Note: the PDK is modified. The flow below ran on IHP SG13G2 with a modified .lib file, in which the cells' delays, pin capacitances and power were randomly rescaled. The results are therefore not those of the original IHP SG13G2. The other PDK files (.lef, .gds, wire RC) are unchanged.

[src/rtl/keypad_scan_fifo.sv]
// Row-scanned keypad with per-key debounce feeding a FWFT press/release event FIFO.
// Events are queued the clock after detection; on a full FIFO with no pop they are dropped and overflow latches.
module keypad_scan_fifo #(
  parameter int ROWS           = 5,
  parameter int COLS           = 4,
  parameter int SETTLE_CYCLES  = 1000,
  parameter int DEBOUNCE_SCANS = 4,
  parameter int FIFO_DEPTH     = 8,
  parameter int CODE_W         = 5
) (
  input  logic                 clk_100mhz,
  input  logic                 RSTN,
  input  logic [COLS-1:0]      K_COL,
  output logic [ROWS-1:0]      K_ROW,
  output logic                 key_valid,
  input  logic                 key_ready,
  output logic [CODE_W-1:0]    key_code,
  output logic                 key_press,
  output logic [ROWS*COLS-1:0] key_state,
  output logic                 overflow,
  input  logic                 ovf_clr
);
  localparam int NKEYS = ROWS * COLS;
  localparam int SW    = $clog2(SETTLE_CYCLES);
  localparam int DW    = $clog2(DEBOUNCE_SCANS + 1);
  localparam int RW    = (ROWS > 1) ? $clog2(ROWS) : 1;
  localparam int CW    = (COLS > 1) ? $clog2(COLS) : 1;
  localparam int AW    = $clog2(FIFO_DEPTH);

  typedef enum logic {ST_SETTLE, ST_EVAL} state_t;

  state_t            state_q, state_d;
  logic [SW-1:0]     cnt_q, cnt_d;
  logic [RW-1:0]     row_q, row_d;
  logic [CW-1:0]     col_q, col_d;
  logic [COLS-1:0]   sample_q, sample_d;
  logic [ROWS-1:0]   krow_q, krow_d;
  logic [DW-1:0]     deb_q [NKEYS];
  logic [DW-1:0]     deb_d [NKEYS];
  logic [NKEYS-1:0]  kstate_q, kstate_d;
  logic [DW-1:0]     deb_inc;
  logic [CODE_W-1:0] key_idx;
  logic              evt_vld, evt_press;

  logic [CODE_W:0]   mem_q [FIFO_DEPTH];
  logic [AW:0]       wptr_q, rptr_q;
  logic              ovf_q, full, push, pop;

  assign key_idx = CODE_W'(int'(row_q) * COLS + int'(col_q));

  always_comb begin
    state_d   = state_q;
    cnt_d     = cnt_q;
    row_d     = row_q;
    col_d     = col_q;
    sample_d  = sample_q;
    krow_d    = krow_q;
    deb_d     = deb_q;
    kstate_d  = kstate_q;
    evt_vld   = 1'b0;
    evt_press = 1'b0;
    deb_inc   = deb_q[key_idx] + 1'b1;
    case (state_q)
      ST_SETTLE: begin
        if (cnt_q == SW'(SETTLE_CYCLES - 1)) begin
          sample_d = K_COL;
          cnt_d    = '0;
          col_d    = '0;
          state_d  = ST_EVAL;
        end else begin
          cnt_d = cnt_q + 1'b1;
        end
      end
      ST_EVAL: begin
        // Column lines are active-low, so an inverted sample is the raw "held" level.
        if (~sample_q[col_q] == kstate_q[key_idx]) begin
          deb_d[key_idx] = '0;
        end else if (deb_inc == DW'(DEBOUNCE_SCANS)) begin
          kstate_d[key_idx] = ~kstate_q[key_idx];
          deb_d[key_idx]    = '0;
          evt_vld           = 1'b1;
          evt_press         = ~kstate_q[key_idx];
        end else begin
          deb_d[key_idx] = deb_inc;
        end
        if (col_q == CW'(COLS - 1)) begin
          row_d   = (row_q == RW'(ROWS - 1)) ? '0 : row_q + 1'b1;
          krow_d  = ~(ROWS'(1) << row_d);
          state_d = ST_SETTLE;
        end else begin
          col_d = col_q + 1'b1;
        end
      end
      default: state_d = ST_SETTLE;
    endcase
  end

  always_ff @(posedge clk_100mhz or negedge RSTN) begin
    if (!RSTN) begin
      state_q  <= ST_SETTLE;
      cnt_q    <= '0;
      row_q    <= '0;
      col_q    <= '0;
      sample_q <= '1;
      krow_q   <= ~ROWS'(1);
      kstate_q <= '0;
      for (int i = 0; i < NKEYS; i++) deb_q[i] <= '0;
    end else begin
      state_q  <= state_d;
      cnt_q    <= cnt_d;
      row_q    <= row_d;
      col_q    <= col_d;
      sample_q <= sample_d;
      krow_q   <= krow_d;
      kstate_q <= kstate_d;
      deb_q    <= deb_d;
    end
  end

  assign full = (wptr_q[AW] != rptr_q[AW]) && (wptr_q[AW-1:0] == rptr_q[AW-1:0]);
  assign pop  = key_valid && key_ready;
  assign push = evt_vld && (!full || pop);

  always_ff @(posedge clk_100mhz or negedge RSTN) begin
    if (!RSTN) begin
      wptr_q <= '0;
      rptr_q <= '0;
      ovf_q  <= 1'b0;
      for (int i = 0; i < FIFO_DEPTH; i++) mem_q[i] <= '0;
    end else begin
      if (push) begin
        mem_q[wptr_q[AW-1:0]] <= {evt_press, key_idx};
        wptr_q                <= wptr_q + 1'b1;
      end
      if (pop) rptr_q <= rptr_q + 1'b1;
      if (evt_vld && !push) ovf_q <= 1'b1;
      else if (ovf_clr)     ovf_q <= 1'b0;
    end
  end

  assign K_ROW     = krow_q;
  assign key_valid = (wptr_q != rptr_q);
  assign key_code  = mem_q[rptr_q[AW-1:0]][CODE_W-1:0];
  assign key_press = mem_q[rptr_q[AW-1:0]][CODE_W];
  assign key_state = kstate_q;
  assign overflow  = ovf_q;
endmodule

[config.mk]
export PLATFORM = ihp-sg13g2
export DESIGN_NAME = keypad_scan_fifo
export DESIGN_NICKNAME = d
export VERILOG_FILES = /design/src/rtl/keypad_scan_fifo.sv
export SDC_FILE = /design/constraint.sdc
export NUM_CORES = 1
export LEC_CHECK = 0
export ABC_AREA = 1
export ABC_CLOCK_PERIOD_IN_PS = 1500
export BUFFER_PORTS_ARGS = -buffer_cell sg13g2_buf_2
export CAP_MARGIN = 20
export CORE_MARGIN = 17
export CORE_UTILIZATION = 33
export DETAILED_ROUTE_END_ITERATION = 8
export LIB_FILES = /design/modified/sg13g2_stdcell_typ_1p20V_25C.lib
export PLACE_DENSITY_LB_ADDON = 0.3
export SLEW_MARGIN = 20
export SYNTH_ARGS = -nofsm -noshare
export SYNTH_HDL_FRONTEND = slang
export SYNTH_SLANG_ARGS = --single-unit
[constraint.sdc]
create_clock -name clk_100mhz -period 1.5 [get_ports clk_100mhz]
set_input_delay 0.15 -clock clk_100mhz [delete_from_list [all_inputs] [get_ports clk_100mhz]]
set_output_delay 0.15 -clock clk_100mhz [all_outputs]
set_load 0.02 [all_outputs]
[ihp-sg13g2_excerpts/config.mk]
# Some lines of ihp-sg13g2/config.mk
# A value set with ?= is a default, which the design's own settings replace.
export DONT_USE_CELLS += \
sg13g2_lgcp_1 \
sg13g2_sighold \
sg13g2_slgcp_1 \
sg13g2_dfrbp_2
export IO_PLACER_V ?= Metal2
export IO_PLACER_H ?= Metal3
export CORE_MARGIN ?= 17.5
export PLACE_DENSITY ?= 0.65
export MIN_ROUTING_LAYER    ?= Metal2
export MAX_ROUTING_LAYER    ?= Metal5
[ihp-sg13g2_excerpts/tech.lef]
# Some lines of ihp-sg13g2/lef/sg13g2_tech.lef
LAYER Metal1
  TYPE ROUTING ;
  DIRECTION HORIZONTAL ;
  PITCH 0.42 ;
  WIDTH 0.16 ;
END Metal1
LAYER Metal2
  TYPE ROUTING ;
  DIRECTION VERTICAL ;
  PITCH 0.48 ;
  WIDTH 0.20 ;
END Metal2
LAYER Metal3
  TYPE ROUTING ;
  DIRECTION HORIZONTAL ;
  PITCH 0.42 ;
  WIDTH 0.20 ;
END Metal3
LAYER Metal4
  TYPE ROUTING ;
  DIRECTION VERTICAL ;
  PITCH 0.48 ;
  WIDTH 0.20 ;
END Metal4
LAYER Metal5
  TYPE ROUTING ;
  DIRECTION HORIZONTAL ;
  PITCH 0.42 ;
  WIDTH 0.20 ;
END Metal5
# Some lines of ihp-sg13g2/lef/sg13g2_stdcell.lef
SITE CoreSite
  CLASS CORE ;
  SIZE 0.48 BY 3.78 ;
END CoreSite
[ihp-sg13g2_excerpts/setRC.tcl]
# Some lines of ihp-sg13g2/setRC.tcl
# Resistance in kohm and capacitance in pF, per um of wire. Final timing uses extracted values instead.
set_layer_rc -layer Metal2 -resistance 2.53519E-03 -capacitance 1.69121E-04
set_layer_rc -layer Metal3 -resistance 1.54329E-03 -capacitance 1.82832E-04
set_layer_rc -layer Metal4 -resistance 6.31424E-04 -capacitance 1.66454E-04
set_layer_rc -layer Metal5 -resistance 6.84051E-04 -capacitance 8.57431E-05
set_wire_rc -signal -resistance 2.07259E-03 -capacitance 1.73072E-04
set_wire_rc -clock -resistance 2.48603E-03 -capacitance 1.44812E-04
[ihp-sg13g2_excerpts/modified/cells.lib]
/* modified .lib (not the original values) */
/* An excerpt, not the whole library; the values are the modified ones that the flow read. Cells:
   for some kinds of gate, the type with the most instances after synthesis of run 1. Some cells of
   the worst setup path after layout of run 1 are included. Some of that path's arcs have their
   delay table, with only the index points near the path's slews and loads. The other tables are
   samples, cut to their first index points. Everything else is left out. */
/* /design/modified/sg13g2_stdcell_typ_1p20V_25C.lib (modified) */
library (sg13g2_stdcell_typ_1p20V_25C) {
  delay_model : table_lookup;
  capacitive_load_unit (1,pf);
  leakage_power_unit : "1pW";
  time_unit : "1ns";
  voltage_unit : "1V";
  input_threshold_pct_fall : 50;
  input_threshold_pct_rise : 50;
  nom_voltage : 1.2;
  output_threshold_pct_fall : 50;
  output_threshold_pct_rise : 50;
  slew_lower_threshold_pct_fall : 20;
  slew_lower_threshold_pct_rise : 20;
  slew_upper_threshold_pct_fall : 80;
  slew_upper_threshold_pct_rise : 80;
  power_lut_template (POWER_7x7ds1) {
    variable_1 : input_transition_time;
    variable_2 : total_output_net_capacitance;
  }
  lu_table_template (TIMING_DELAY_7x7ds1) {
    variable_1 : input_net_transition;
    variable_2 : total_output_net_capacitance;
  }
  power_lut_template (passive_POWER_7x1ds1) {
    variable_1 : input_transition_time;
  }
  cell (sg13g2_a21oi_1) {
    area : 9.072;
    cell_leakage_power : 84.713;
    pin (Y) {
      direction : "output";
      function : "!((A1*A2)+B1)";
      timing () {
        related_pin : "A1";
        timing_sense : negative_unate;
        timing_type : combinational;
        cell_fall (TIMING_DELAY_7x7ds1) {
          index_1 ("0.0186, 0.0966, 0.174");
          index_2 ("0.001, 0.0234");
          values ( \
            "0.021718, 0.0738524", \
            "0.0377479, 0.0969579", \
            "0.0477765, 0.11728" \
          );
        }
      }
      internal_power () {
        related_pin : "B1";
        rise_power (POWER_7x7ds1) {
          index_1 ("0.0186, 0.0966, 0.174");
          index_2 ("0.001, 0.0234, 0.039");
          values ( \
            "0.0030426, 0.00364966, 0.00359366", \
            "0.00296195, 0.00331201, 0.00337718", \
            "0.00317088, 0.00320815, 0.00328888" \
          );
        }
      }
    }
    pin (A1) {
      direction : "input";
      capacitance : 0.00328517;
    }
    pin (A2) {
      direction : "input";
      capacitance : 0.00332394;
    }
    pin (B1) {
      direction : "input";
      capacitance : 0.00313734;
    }
  }
  cell (sg13g2_and2_1) {
    area : 9.072;
    cell_leakage_power : 64.6767;
    pin (X) {
      direction : "output";
      function : "(A*B)";
      timing () {
        related_pin : "A";
        timing_sense : positive_unate;
        timing_type : combinational;
        cell_rise (TIMING_DELAY_7x7ds1) {
          index_1 ("0.0186, 0.0966, 0.174");
          index_2 ("0.001, 0.0234, 0.039");
          values ( \
            "0.0391155, 0.0796984, 0.105483", \
            "0.0581074, 0.0992645, 0.125004", \
            "0.0705705, 0.112215, 0.138088" \
          );
        }
      }
    }
    pin (A) {
      direction : "input";
      capacitance : 0.0030765;
    }
    pin (B) {
      direction : "input";
      capacitance : 0.00306871;
    }
  }
  cell (sg13g2_buf_1) {
    area : 7.2576;
    cell_leakage_power : 78.3251;
    pin (X) {
      direction : "output";
      function : "A";
      timing () {
        related_pin : "A";
        timing_sense : positive_unate;
        timing_type : combinational;
        cell_rise (TIMING_DELAY_7x7ds1) {
          index_1 ("0.0186, 0.0966");
          index_2 ("0.001, 0.0234, 0.039, 0.0648");
          values ( \
            "0.0298205, 0.069189, 0.0953346, 0.138491", \
            "0.0497846, 0.0895368, 0.115725, 0.158814" \
          );
        }
      }
    }
    pin (A) {
      direction : "input";
      capacitance : 0.00251236;
    }
  }
  cell (sg13g2_buf_8) {
    area : 23.5872;
    pin (X) {
      direction : "output";
      function : "A";
      timing () {
        related_pin : "A";
        timing_sense : positive_unate;
        timing_type : combinational;
        cell_rise (TIMING_DELAY_7x7ds1) {
          index_1 ("0.0186, 0.0966");
          index_2 ("0.001, 0.1872");
          values ( \
            "0.0335222, 0.0772266", \
            "0.0562071, 0.100617" \
          );
        }
      }
    }
    pin (A) {
      direction : "input";
      capacitance : 0.00950802;
    }
  }
  cell (sg13g2_dfrbpq_1) {
    area : 48.9888;
    cell_leakage_power : 382.887;
    pin (Q) {
      direction : "output";
      function : "IQ";
    }
    pin (CLK) {
      direction : "input";
      capacitance : 0.0026035;
      internal_power () {
        rise_power (passive_POWER_7x1ds1) {
          index_1 ("0.0186, 0.0966, 0.174");
          values ( \
            "0.0104945, 0.0101275, 0.0101526" \
          );
        }
      }
    }
    pin (D) {
      direction : "input";
      capacitance : 0.00133444;
    }
    pin (RESET_B) {
      direction : "input";
      capacitance : 0.00478146;
    }
    ff (IQ,IQN) {
      clear : "RESET_B'";
      clocked_on : "CLK";
      next_state : "D";
    }
  }
  cell (sg13g2_dfrbpq_2) {
    area : 50.8032;
    pin (Q) {
      direction : "output";
      function : "IQ";
      timing () {
        related_pin : "CLK";
        timing_sense : non_unate;
        timing_type : rising_edge;
        cell_rise (TIMING_DELAY_7x7ds1) {
          index_1 ("0.0186, 0.0966");
          index_2 ("0.001, 0.0468, 0.078");
          values ( \
            "0.155755, 0.222498, 0.263008", \
            "0.190676, 0.25741, 0.297889" \
          );
        }
      }
    }
    pin (CLK) {
      direction : "input";
      capacitance : 0.00261232;
    }
    pin (D) {
      direction : "input";
      capacitance : 0.00133788;
    }
    pin (RESET_B) {
      direction : "input";
      capacitance : 0.00482288;
    }
    ff (IQ,IQN) {
      clear : "RESET_B'";
      clocked_on : "CLK";
      next_state : "D";
    }
  }
  cell (sg13g2_inv_1) {
    area : 5.4432;
    cell_leakage_power : 40.322;
    pin (Y) {
      direction : "output";
      function : "!(A)";
      timing () {
        related_pin : "A";
        timing_sense : negative_unate;
        timing_type : combinational;
        cell_rise (TIMING_DELAY_7x7ds1) {
          index_1 ("0.0186, 0.0966");
          index_2 ("0.001, 0.0234, 0.039");
          values ( \
            "0.0195365, 0.0806521, 0.12173", \
            "0.0378417, 0.12101, 0.163725" \
          );
        }
      }
    }
    pin (A) {
      direction : "input";
      capacitance : 0.00252336;
    }
  }
  cell (sg13g2_mux2_1) {
    area : 18.144;
    cell_leakage_power : 133.023;
    pin (X) {
      direction : "output";
      function : "(!S*A0)+(S*A1)";
      timing () {
        related_pin : "A0";
        timing_sense : positive_unate;
        timing_type : combinational;
        cell_rise (TIMING_DELAY_7x7ds1) {
          index_1 ("0.0186, 0.0966");
          index_2 ("0.001, 0.0234, 0.039");
          values ( \
            "0.0699862, 0.132546, 0.171869", \
            "0.101446, 0.1643, 0.203709" \
          );
        }
      }
    }
    pin (A0) {
      direction : "input";
      capacitance : 0.00305861;
    }
    pin (A1) {
      direction : "input";
      capacitance : 0.00317307;
    }
    pin (S) {
      direction : "input";
      capacitance : 0.00555534;
    }
  }
  cell (sg13g2_nand2_1) {
    area : 7.2576;
    cell_leakage_power : 32.4982;
    pin (Y) {
      direction : "output";
      function : "!(A*B)";
      timing () {
        related_pin : "A";
        timing_sense : negative_unate;
        timing_type : combinational;
        cell_rise (TIMING_DELAY_7x7ds1) {
          index_1 ("0.0186, 0.0966");
          index_2 ("0.001, 0.0234, 0.039");
          values ( \
            "0.0181744, 0.0694882, 0.104077", \
            "0.0349645, 0.10361, 0.139433" \
          );
        }
      }
    }
    pin (A) {
      direction : "input";
      capacitance : 0.00268391;
    }
    pin (B) {
      direction : "input";
      capacitance : 0.00276965;
    }
  }
  cell (sg13g2_nor2_1) {
    area : 7.2576;
    cell_leakage_power : 60.5342;
    pin (Y) {
      direction : "output";
      function : "!(A+B)";
      internal_power () {
        related_pin : "B";
        rise_power (POWER_7x7ds1) {
          index_1 ("0.0186, 0.0966");
          index_2 ("0.001, 0.0234, 0.039");
          values ( \
            "0.00171762, 0.00203889, 0.00204082", \
            "0.00165348, 0.00184412, 0.00187143" \
          );
        }
      }
    }
    pin (A) {
      direction : "input";
      capacitance : 0.00361841;
    }
    pin (B) {
      direction : "input";
      capacitance : 0.00347368;
    }
  }
  cell (sg13g2_nor3_2) {
    area : 16.3296;
    pin (Y) {
      direction : "output";
      function : "!(A+B+C)";
      timing () {
        related_pin : "A";
        timing_sense : negative_unate;
        timing_type : combinational;
        cell_rise (TIMING_DELAY_7x7ds1) {
          index_1 ("0.0186, 0.0966, 0.174");
          index_2 ("0.001, 0.0468, 0.078");
          values ( \
            "0.0551581, 0.216865, 0.325345", \
            "0.0749634, 0.238478, 0.34735", \
            "0.0867223, 0.25565, 0.364554" \
          );
        }
      }
      timing () {
        related_pin : "C";
        timing_sense : negative_unate;
        timing_type : combinational;
        cell_rise (TIMING_DELAY_7x7ds1) {
          index_1 ("0.0186, 0.0966");
          index_2 ("0.001, 0.0468");
          values ( \
            "0.0365753, 0.200286", \
            "0.0549266, 0.223443" \
          );
        }
      }
    }
    pin (A) {
      direction : "input";
      capacitance : 0.00685403;
    }
    pin (B) {
      direction : "input";
      capacitance : 0.00684464;
    }
    pin (C) {
      direction : "input";
      capacitance : 0.0066305;
    }
  }
  cell (sg13g2_o21ai_1) {
    area : 9.072;
    cell_leakage_power : 82.316;
    pin (Y) {
      direction : "output";
      function : "!((A1+A2)*B1)";
      timing () {
        related_pin : "A1";
        timing_sense : negative_unate;
        timing_type : combinational;
        cell_rise (TIMING_DELAY_7x7ds1) {
          index_1 ("0.0186, 0.0966");
          index_2 ("0.001, 0.0234, 0.039");
          values ( \
            "0.0554784, 0.18561, 0.274717", \
            "0.0791391, 0.212507, 0.301848" \
          );
        }
      }
    }
    pin (A1) {
      direction : "input";
      capacitance : 0.00269724;
    }
    pin (A2) {
      direction : "input";
      capacitance : 0.00267248;
    }
    pin (B1) {
      direction : "input";
      capacitance : 0.0025677;
    }
  }
  cell (sg13g2_xnor2_1) {
    area : 14.5152;
    cell_leakage_power : 101.279;
    pin (Y) {
      direction : "output";
      function : "!(A^B)";
      timing () {
        related_pin : "A";
        timing_sense : non_unate;
        timing_type : combinational;
        cell_rise (TIMING_DELAY_7x7ds1) {
          index_1 ("0.0186, 0.0966, 0.174");
          index_2 ("0.001, 0.0234");
          values ( \
            "0.0527642, 0.180823", \
            "0.0794797, 0.212026", \
            "0.0960758, 0.238976" \
          );
        }
      }
    }
    pin (A) {
      direction : "input";
      capacitance : 0.00652128;
    }
    pin (B) {
      direction : "input";
      capacitance : 0.00590244;
    }
  }
}
The following results are with the modified .lib, not the original.
The excerpt's cells in the synthesized netlist of run 1
{ "synth_cell_usage": {"columns": ["cell_type", "count", "total_area_um2"], "rows": [
  ["dfrbpq_1", 162, 7936.2],
  ["nor2_1", 146, 1059.6],
  ["a21oi_1", 112, 1016.1],
  ["nand2_1", 90, 653.2],
  ["inv_1", 68, 370.1],
  ["buf_1", 41, 297.6],
  ["o21ai_1", 28, 254.0],
  ["and2_1", 16, 145.2],
  ["buf_8", 12, 283.0],
  ["xnor2_1", 9, 130.6],
  ["nor3_2", 3, 49.0],
  ["mux2_1", 2, 36.3],
  ["other types (22)", 394, 4374.1],
  ["total", 1083, 16605.0]
]} }

Worst setup path after layout of run 1, arc by arc
Extracted parasitics: loads include the wires, and delays are computed at the effective capacitance, not at the whole load.
{ "layout_launch": {"path_type": "register to register", "launch_clk_at_ns": 0.2088} }
{ "layout_arcs": {"columns": ["cell_type", "arc", "edge_in_out", "wire_delay_in_ns", "input_transition_ns", "fanout", "load_cap_pF", "arc_delay_ns", "out_arrival_ns"], "rows": [
  ["dfrbpq_2", "CLK->Q", "rise->rise", 0.0000, 0.0157, 7, 0.0400, 0.2109, 0.4197],
  ["buf_1", "A->X", "rise->rise", 0.0007, 0.0849, 3, 0.0162, 0.0737, 0.4941],
  ["nor2_2", "A->Y", "rise->fall", 0.0001, 0.0448, 2, 0.0151, 0.0414, 0.5356],
  ["buf_8", "A->X", "fall->fall", 0.0002, 0.0298, 5, 0.0261, 0.0462, 0.5820],
  ["buf_2", "A->X", "fall->fall", 0.0002, 0.0151, 7, 0.0320, 0.0602, 0.6425],
  ["a22oi_1", "A1->Y", "fall->rise", 0.0005, 0.0366, 1, 0.0036, 0.0419, 0.6849],
  ["nand2_1", "A->Y", "rise->fall", 0.0000, 0.0419, 1, 0.0124, 0.0700, 0.7550],
  ["a21oi_1", "A1->Y", "fall->rise", 0.0003, 0.0661, 1, 0.0056, 0.0496, 0.8049],
  ["a21oi_1", "A1->Y", "rise->fall", 0.0000, 0.0404, 2, 0.0117, 0.0520, 0.8570],
  ["nor3_2", "C->Y", "fall->rise", 0.0002, 0.0474, 2, 0.0126, 0.0851, 0.9422],
  ["nor2_2", "A->Y", "rise->fall", 0.0001, 0.0893, 3, 0.0142, 0.0560, 0.9984],
  ["buf_1", "A->X", "fall->fall", 0.0000, 0.0357, 3, 0.0216, 0.0664, 1.0648],
  ["nor3_2", "A->Y", "fall->rise", 0.0002, 0.0451, 1, 0.0106, 0.0960, 1.1611],
  ["buf_8", "A->X", "rise->rise", 0.0001, 0.0795, 7, 0.0370, 0.0596, 1.2208],
  ["buf_1", "A->X", "rise->rise", 0.0007, 0.0199, 7, 0.0303, 0.0808, 1.3024],
  ["nand3_1", "A->Y", "rise->fall", 0.0003, 0.0774, 1, 0.0048, 0.0703, 1.3730],
  ["buf_1", "A->X", "fall->fall", 0.0000, 0.0571, 6, 0.0239, 0.0753, 1.4483],
  ["nand2_1", "A->Y", "fall->rise", 0.0004, 0.0482, 1, 0.0062, 0.0380, 1.4866],
  ["nand2_1", "A->Y", "rise->fall", 0.0001, 0.0318, 1, 0.0020, 0.0306, 1.5174]
]} }
{ "layout_path_end": {"arrival_ns": 1.5174, "t_required_ns": 1.6155, "slack_ns": 0.0981} }

The following results are with the modified .lib, not the original.
==> impl_results.md, run 1 <==
- Psw: 2080 uW
- Ranking of synthesized cells by area: dfrbpq_1, a22oi_1, nor2_1
- Starting density of the core: 33.9%
- Post-DP Area: 17100 sq um
- Crit path DAT: 1.52 ns
- PnR worst setup slack: 0.0981 ns
- Mapped Avg Cell Area: 15.3 sq um
- Area used by multi-input combinational logic: 7230 sq um
- Sequential power share: 47.4%
- WL/cell: 29.1 um
- Fin cells: 1248
- CORE AREA: 49000 sq um
- Peak VDD IR: 19900 uV
- Clock share of power: 45.2%
- CTS buffer count: 49
- I/O Buffers: 40
- Final Cycle Share: 93.5%
- Fin nets: 1256
- Max-slew violations: 0
- Synth top cells by count: dfrbpq_1, nor2_1, a21oi_1
- Total power: 11900 uW
- Unique masters post-synth: 34
- CP Class: register to register
- Prevailing post-synth register cell: dfrbpq_1
- Worst min-delay path class: primary input to async pin
- GRT Total Usage: 7.23%
- Layout cell share with drive strength beyond 1: 17.3%
- Unrepaired setup endpoints after global routing: false
- CTS root buf: buf_8
- Largest area contributor in the synthesized netlist: dfrbpq_1
- Initial DRC Count: 584
- Static leakage: 1.04 uW
- Initial antenna violation count: 0
- Largest net degree at the start of global routing: 17
- CTS Buffer Depth: 3
- Logic pwr share: 7.4%
- CTS Sinks: 162
- Placed insts: 1187
- Via/cell ratio: 6.54
- Total die area: 66700 sq um
- CTS clk-pin slew, worst paths: 0.02 ns
- CP Max Fanout: 7
- Outcome: finished with violations
- Yosys Warn Count: 1
- ANT nets after route: 0
- Max Fclk: 713 MHz
- Pwr dens: 635 nW/um^2
- Die H: 258 um
- Post-synth top area share: 47.8%
- Internal power: 9840 uW
- CP Data Required Time: 1.62 ns
- CTS tree: built
- Slew Limit Headroom: 89.9%
- #FFs+latches synth: 162
- Final clock skew: 0.0200 ns
- First-pass GRT wire length: 56400 um
- Sw Share: 17.5%
- Fillers: 3138
- Hold slack: 0.107 ns
- Place WS: -0.00819 ns
- Cells after synthesis: 1083
- Syn Nets: 1091
- Row cnt: 58
- Violated checks: max-fanout violations
- Min cycle time layout: 1.40 ns
- Top-count cell post-synth: dfrbpq_1
- Vias in the first global route: 8214
- H-tree levels: 5
- Antenna cells: 0
- # IOs: 41
- Cell Area, Synth: 16600 sq um
- Die width: 258 um
- GRT overflow: 0
- Worst-Skew Late Latency: 0.23 ns
- Post-DP HPWL: 27400 um
- Setup-failing EPs final: 0
- Final hold vios: 0
- Gp weighted congestion: 0.457
- Drc violations: 0
- Routed via count: 8167
- Sequential area share after synthesis: 47.8%
- Worst-margin pin slew: 0.254 ns
- Max-fanout violation count: 1
- Synth-to-layout area growth: 13.0%
- Startpoint types: register
- Register area: 7940 sq um
- Max Cap Viol: 0
- Final wirelength: 36300 um
- Tap Count: 0
- CP Capture Type: register
- Design Area, Final: 18800 sq um
- Drt pass-1 iters: 4
==> kinds of logic after synthesis <==
logic type / Yosys count / synth area share, %
AOI/OAI and AO/OA: 279 / 17.4
xor gates and xnor gates: 13 / 1.14
buffers and inverters: 155 / 8.76
DFF: 162 / 47.8
muxes: 2 / 0.219
and+or+nand+nor: 472 / 24.6
==> sequential cells by signal (all words and copies together), names as in the netlist <==
register	count
K_ROW	5
cnt_q	10
col_q	2
deb_q	60
key_state	20
mem_q	48
overflow	1
row_q	3
rptr_q	4
sample_q	4
state_q	1
wptr_q	4
==> worst paths after layout <==
check,startpoint,to,slack [ns],cells after the start
setup / recovery,col_q[1],mem_q[7],0.1,18
hold / removal,RSTN,key_state[19],0.11,1
setup reg to reg,col_q[1],mem_q[7],0.1,18
hold reg to reg,cnt_q[2],cnt_q[2],0.24,2
max in group asynchronous,RSTN,key_state[7],0.93,4
min in group clk_100mhz,key_ready,rptr_q[0],0.12,3
==> layout make-up <==
class                      instances  share of cell area (%)
clock buffer                      51                    8.11
inverter                          80                    2.61
multi-input combinational        766                    38.5
sequential                       162                    42.3
timing repair buffer             189                    8.46
==> placed cells by master (no fill, tap or decap) <==
| master | count |
|---|---|
| inv_8 | 2 |
| buf_2 | 61 |
| inv_1 | 68 |
| xor2_1 | 4 |
| inv_4 | 3 |
| nor3_1 | 6 |
| dlygate4sd3_1 | 5 |
| nand2b_1 | 13 |
| nor2_1 | 144 |
| nand2_2 | 50 |
| nand3_1 | 23 |
| and3_1 | 4 |
| a21oi_1 | 112 |
| nor2b_1 | 62 |
| and2_1 | 16 |
| buf_16 | 16 |
| a22oi_1 | 106 |
| buf_1 | 120 |
| dfrbpq_1 | 161 |
| mux2_1 | 2 |
| nand2_1 | 89 |
| xnor2_1 | 9 |
| buf_4 | 2 |
| nor2_2 | 12 |
| a21o_1 | 1 |
| and4_1 | 1 |
| inv_2 | 7 |
| o21ai_1 | 28 |
| a21oi_2 | 23 |
| dfrbpq_2 | 1 |
| a221oi_1 | 9 |
| nand4_1 | 48 |
| buf_8 | 36 |
| nor3_2 | 3 |
| nor4_1 | 1 |
==> through the flow <==
stage	util (%)	setup TNS (ns)
floorplan	-	0
global placement	34.8	-0.0553
detailed placement	34.8	-0.0134
CTS	38.0	0
global route	38.3	0
finish	38.3	0
==> timing repair <==
action | 4_1_cts | 5_1_grt
pin swaps | 1 | 1
endpoints found under the hold margin | 0 | 5
setup endpoints to repair | 8 | 118
resized for setup | 2 | 12
hold buffers | 0 | 5
setup buffers | 2 | 3
==> per-layer routing <==
metal	up-vias	global-route usage, %	routed length [um]
Metal2	3771	17.8	18700
Metal1	4174	-	-
Metal3	220	11.7	16300
Metal5	-	0	34
Metal4	2	0	1270
==> power by group through the flow <==
stage / Combinational (uW) / Clock, uW / Sequential [uW]
floorplan: 540 / 0 / 5670
global placement: 885 / 0 / 5680
detailed placement: 892 / 0 / 5680
CTS: 895 / 5430 / 5650
global route: 986 / 5640 / 5660
finish: 883 / 5380 / 5650
==> critical path: stages (launching register included) <==
cell and delay (ns):
dfrbpq_2 0.21, buf_1 0.07, nor2_2 0.04, buf_8 0.05, buf_2 0.06, a22oi_1 0.04
nand2_1 0.07, a21oi_1 0.05, a21oi_1 0.05, nor3_2 0.09, nor2_2 0.06, buf_1 0.07
nor3_2 0.10, buf_8 0.06, buf_1 0.08, nand3_1 0.07, buf_1 0.08, nand2_1 0.04
nand2_1 0.03
No activity file was read; power rests on OpenSTA's default activity.
==> run 2: changes to the inputs <==
--- a/config.mk
+++ b/config.mk
@@ -6,7 +6,7 @@
 export NUM_CORES = 1
 export LEC_CHECK = 0
 export ABC_AREA = 1
-export ABC_CLOCK_PERIOD_IN_PS = 1500
+export ABC_CLOCK_PERIOD_IN_PS = 1540
 export BUFFER_PORTS_ARGS = -buffer_cell sg13g2_buf_2
 export CAP_MARGIN = 20
 export CORE_MARGIN = 17
==> constraint.sdc (replaced) <==
create_clock -name clk_100mhz -period 1.54 [get_ports clk_100mhz]
set_input_delay 0.154 -clock clk_100mhz [delete_from_list [all_inputs] [get_ports clk_100mhz]]
set_output_delay 0.154 -clock clk_100mhz [all_outputs]
set_load 0.02 [all_outputs]
The following results are with the modified .lib, not the original.
==> impl_results.md, run 2 (synthesis results as in run 1) <==
- Outcome: finished with violations
- Violated checks: max-fanout violations
- First-pass GRT wire length: 55700 um (-1.2%)
- Unrepaired setup endpoints after global routing: false
- Tap Count: 0 (unchanged)
- Post-DP HPWL: 27400 um (-0.21%)
- Commonest non-fill, non-tap cell in the layout: dfrbpq_1
- CP Class: register to register
- Starting density of the core: 33.9% (unchanged)
- Pwr dens: 618 nW/um^2 (-2.6%)
- Startpoint types: register
- I/O Buffers: 40 (unchanged)
- GRT Total Usage: 7.21% (-0.027 points)
- Drc violations: 0 (unchanged)
- Gp weighted congestion: 0.457 (about the same)
- Via/cell ratio: 6.49 (-0.83%)
- DR WL Metal3: 16700 um (+2.5%)
- Antenna cells: 0 (unchanged)
- Static leakage: 1.04 uW (+0.35%)
- Routed via count: 8138 (-0.36%)
- Worst R2R Path Depth: 14 (-4)
- CTS Buffer Depth: 3 (unchanged)
- Top reg by flops: deb_q
- Drt pass-1 iters: 5 (+1)
- CTS buffer count: 49 (unchanged)
- Worst min-delay path class: primary input to register
- Min cycle time layout: 1.44 ns (+0.0381 ns)
- CTS tree: built
- Max Fclk: 694 MHz (-2.6%)
- Largest net degree at the start of global routing: 17 (unchanged)
- Initial antenna violation count: 0 (unchanged)
- H-tree levels: 5 (unchanged)
- Crit path DAT: 1.55 ns (+0.03 ns)
- PnR worst setup slack: 0.100 ns (+0.00190 ns)
- # IOs: 41 (unchanged)
- WL/cell: 28.7 um (-1.1%)
- CTS Sinks: 162 (unchanged)
- TNS Setup: 0 ns (unchanged)
- ANT nets after route: 0 (unchanged)
- Die H: 258 um (unchanged)
- Final wirelength: 36100 um (-0.63%)
- CP Max Fanout: 8 (+1)
- CTS root buf: buf_8
- Setup-failing EPs final: 0 (unchanged)
- Synth-to-layout area growth: 12.8%
- Vias in the first global route: 8219 (+0.061%)
- Fin nets: 1262 (+0.48%)
- Initial DRC Count: 416 (-29%)
- Max Cap Viol: 0 (unchanged)
- Worst-Skew Late Latency: 0.22 ns (about the same)
- Metal4 WL: 1440 um (+13%)
- CTS clk-pin slew, worst paths: 0.02 ns (about the same)
- Total die area: 66700 sq um (unchanged)
- DRT Metal2 WL: 17900 um (-4.3%)
- GRT overflow: 0 (unchanged)
- Die width: 258 um (unchanged)
- Max-slew violations: 0 (unchanged)
- Slew Limit Headroom: 88.4% (-1.5 points)
- Final Util: 38.2% (-0.052 points)
- Layout cell share with drive strength beyond 1: 16.6% (-0.72 points)
- Worst-margin pin slew: 0.291 ns (+0.0372 ns)
- Row cnt: 58 (unchanged)
- Commonest cells after routing, fill and taps aside: dfrbpq_1, nor2_1, buf_1, a21oi_1, a22oi_1
- Hold Path Depth: 2
- Max-fanout violation count: 1 (unchanged)
- CORE AREA: 49000 sq um (unchanged)
- CP Capture Type: register
- Final Cycle Share: 93.5% (about the same)
- CP Data Required Time: 1.65 ns (+0.03 ns)
- Largest register FFs: 60 (unchanged)
- Final hold vios: 0 (unchanged)
- Peak VDD IR: 14500 uV (-27%)
- Place WS: 0.0363 ns (+0.0444 ns)
- Final clock skew: 0.0143 ns (-0.00565 ns)
-- run 2: final timing paths --
check | slack (ns) | startpoint | endpoint
max | 0.10 | row_q[1] | mem_q[26]
min | 0.06 | K_COL[0] | sample_q[0]
max reg2reg | 0.10 | row_q[1] | mem_q[26]
min reg2reg | 0.24 | cnt_q[2] | cnt_q[2]
max in group asynchronous | 0.94 | RSTN | deb_q[46]
min in group asynchronous | 0.14 | RSTN | deb_q[12]
-- run 2: critical path: stages (launching register included) --
cell	delay (ns)
dfrbpq_1	0.21
nor2_2	0.14
inv_2	0.07
nor2_2	0.07
inv_2	0.05
a21oi_1	0.10
inv_1	0.06
a21oi_2	0.05
nand3_1	0.10
nor3_2	0.12
buf_2	0.07
buf_2	0.06
buf_1	0.07
nand4_1	0.12
nand2_2	0.05
-- run 2: stage by stage --
stage,total power (uW),instance area (sq um),hold WS [ns],instances
after global routing,11900,18700,0.0595,1254
after detailed placement,6400,17100,0.237,1196
after floorplan,6050,16600,0.223,1083
after global placement,6390,17100,0.235,1196
final,11600,18700,0.0558,1254
after CTS,11600,18700,0.0174,1247
-- run 2: what timing repair did --
| action | CTS | global route |
|---|---|---|
| setup endpoints to repair | 0 | 113 |
| setup buffers | 0 | 4 |
| hold buffers | 0 | 3 |
| hold endpoints to repair | 0 | 3 |
| resized for setup | 0 | 4 |
-- run 2: area by class of cell --
| type | count | area (sq um) |
|---|---|---|
| clock buffer | 51 | 1520 |
| timing repair buffer | 195 | 1570 |
| sequential | 162 | 7940 |
| inverter | 80 | 490 |
| multi-input combinational | 766 | 7220 |
| fill | 3087 | 30300 |
-- run 2: power breakdown --
part	switching, uW	internal [uW]
logic	526	321
registers	39.9	5480
clock network	1450	3770
total	2010	9570
-- run 2: layer usage --
| layer | GRT usage, % | part of all wire (%) |
|---|---|---|
| Metal3 | 12.1 | 46 |
| Metal2 | 17.1 | 50 |
| Metal4 | 0.0646 | 4.0 |
| Metal5 | 0 | 0.064 |
==> run 3: changes to the inputs <==
--- a/config.mk
+++ b/config.mk
@@ -9,6 +9,8 @@
 export ABC_CLOCK_PERIOD_IN_PS = 1540
 export BUFFER_PORTS_ARGS = -buffer_cell sg13g2_buf_2
 export CAP_MARGIN = 20
+export CELL_PAD_IN_SITES_DETAIL_PLACEMENT = 1
+export CELL_PAD_IN_SITES_GLOBAL_PLACEMENT = 1
 export CORE_MARGIN = 17
 export CORE_UTILIZATION = 33
 export DETAILED_ROUTE_END_ITERATION = 8
The following results are with the modified .lib, not the original.
==> impl_results.md, run 3 (synthesis results as in run 1) <==
- Min cycle time layout: 1.46 ns (+0.0205 ns)
- Synth-to-layout area growth: 13.2%
- CTS Buffer Depth: 3 (unchanged)
- CP delay by family, top: simple AND/OR/NAND/NOR gates
- Top reg by flops: deb_q
- Final clock skew: 0.0202 ns (+0.00587 ns)
- # IOs: 41 (unchanged)
- Placed insts: 1181 (-1.3%)
- WL/cell: 31.7 um (+10%)
- DRT Metal2 WL: 21000 um (+17%)
- CTS tree: built
- Final hold vios: 0 (unchanged)
- Initial DRC Count: 447 (+7.5%)
- Total power: 11700 uW (+0.61%)
- Largest net degree at the start of global routing: 17 (unchanged)
- Starting density of the core: 33.9% (unchanged)
- Routed via count: 8204 (+0.81%)
- Slew Limit Headroom: 89.0% (+0.65 points)
- Slowest cell on the critical path: dfrbpq_1
- Worst-Skew Late Latency: 0.23 ns (about the same)
- Metal4 WL: 972 um (-33%)
- Tap Count: 0 (unchanged)
- Layout cell share with drive strength beyond 1: 17.7% (+1.1 points)
- CP Data Required Time: 1.65 ns (about the same)
- Static leakage: 0.986 uW (-5.3%)
- Peak VDD IR: 7690 uV (-47%)
- Worst-path cell chain: buf_2 > inv_8 > nor2_2 > buf_1 > a22oi_1 > a21oi_1 > a21oi_1 > a21oi_1 > inv_1 > a21oi_1 > nor2_2 > nor3_2 > buf_8 > buf_1 > nand3_1 > nand2_1 > nand2_1
- CTS clk-pin slew, worst paths: 0.02 ns (about the same)
- Vias in the first global route: 8537 (+3.9%)
- CTS buffer count: 49 (unchanged)
- CP Class: register to register
- Worst min-delay path class: primary input to async pin
- CTS Sinks: 162 (unchanged)
- H-tree levels: 5 (unchanged)
- I/O Buffers: 40 (unchanged)
- ANT nets after route: 0 (unchanged)
- Violated checks: max-fanout violations
- Final Util: 38.3% (+0.13 points)
- Slowest cell delay on critical path: 0.16 ns (-0.05 ns)
- Commonest non-fill, non-tap cell in the layout: dfrbpq_1
- Pwr dens: 620 nW/um^2 (+0.28%)
- Max-fanout violation count: 1 (unchanged)
- DR WL Metal3: 17600 um (+5.1%)
- Fin cells: 1247 (-0.56%)
- TNS Setup: 0 ns (unchanged)
- Outcome: finished with violations
- Max Cap Viol: 0 (unchanged)
- Drc violations: 0 (unchanged)
- Largest register FFs: 60 (unchanged)
- CTS root buf: buf_8
- Die width: 258 um (unchanged)
- First-pass GRT wire length: 60000 um (+7.8%)
- Buf/Inv on CP: 6 (unchanged)
- Post-DP HPWL: 29800 um (+8.9%)
- Final Cycle Share: 94.8% (+1.3 points)
- Fin nets: 1255 (-0.55%)
- Antenna cells: 0 (unchanged)
- Worst-margin pin slew: 0.275 ns (-0.0163 ns)
- Cell repeated most along the worst path: a21oi_1
- Final wirelength: 39500 um (+9.6%)
- Max Fclk: 685 MHz (-1.4%)
- CP Max Fanout: 8 (unchanged)
- Total die area: 66700 sq um (unchanged)
- GRT overflow: 0 (unchanged)
- Commonest cells after routing, fill and taps aside: dfrbpq_1, nor2_1, buf_1, a21oi_1, a22oi_1
- Via/cell ratio: 6.58 (+1.4%)
- Drt pass-1 iters: 5 (unchanged)
- Row cnt: 58 (unchanged)
- CP Capture Type: register
- Setup-failing EPs final: 0 (unchanged)
- Die H: 258 um (unchanged)
- Unrepaired setup endpoints after global routing: false
- Max-slew violations: 0 (unchanged)
- Crit path DAT: 1.57 ns (+0.02 ns)
- GRT Total Usage: 7.80% (+0.60 points)
- Gp weighted congestion: 0.449 (-1.7%)
- CORE AREA: 49000 sq um (unchanged)
- Startpoint types: register
- Initial antenna violation count: 0 (unchanged)
-- run 3: cell type report --
class / instances / area (sq um)
inverters: 80 / 490
repair buffers: 188 / 1610
clock buffers: 51 / 1520
fillers: 3461 / 30200
flip-flops and latches: 162 / 7940
multi-input cells: 766 / 7240
-- run 3: per-stage QoR --
step | setup WS (ns) | instance area, sq um | hold WS [ns]
3_3_place_gp | 0.0413 | 17100 | 0.233
6_report | 0.0795 | 18800 | 0.110
4_1_cts | 0.0289 | 18600 | 0.0295
2_1_floorplan | 0.369 | 16600 | 0.223
5_1_grt | 0.00338 | 18800 | 0.0675
3_5_place_dp | 0.0255 | 17100 | 0.243
-- run 3: worst register-to-register path: cells and delay by family (launching register included) --
family,cells,stage delay [ns]
AOI/OAI and AO/OA,5,0.27
buffers and inverters,6,0.39
DFF,1,0.16
and+or+nand+nor,6,0.54
-- run 3: report_power, final --
| part | switching, uW | internal [uW] |
|---|---|---|
| sequential | 39.5 | 5480 |
| combinational | 543 | 323 |
| clock | 1500 | 3780 |
| total | 2080 | 9580 |
-- run 3: final timing paths --
kind / startpoint / end / slack (ns) / cells past startpoint
setup / recovery: col_q[0] / mem_q[17] / 0.08 / 17
hold / removal: RSTN / cnt_q[4] / 0.11 / 1
setup reg to reg: col_q[0] / mem_q[17] / 0.08 / 17
hold reg to reg: cnt_q[2] / cnt_q[2] / 0.25 / 2
min in group clk_100mhz: key_ready / rptr_q[0] / 0.12 / 3
max in group asynchronous: RSTN / key_state[8] / 0.98 / 4
-- run 3: metal layers --
metal	track usage, %	vias up	share of wire (%)
Metal1	-	4179	-
Metal5	0	-	0
Metal2	18.9	3902	53
Metal4	0.175	0	2.5
Metal3	12.7	123	44
-- run 3: timing repair --
item / 4_1_cts / 5_1_grt
gates resized for setup: 0 / 13
setup buffers: 0 / 10
hold buffers: 0 / 5
setup endpoints to repair: 0 / 66
hold endpoints to repair: 0 / 5
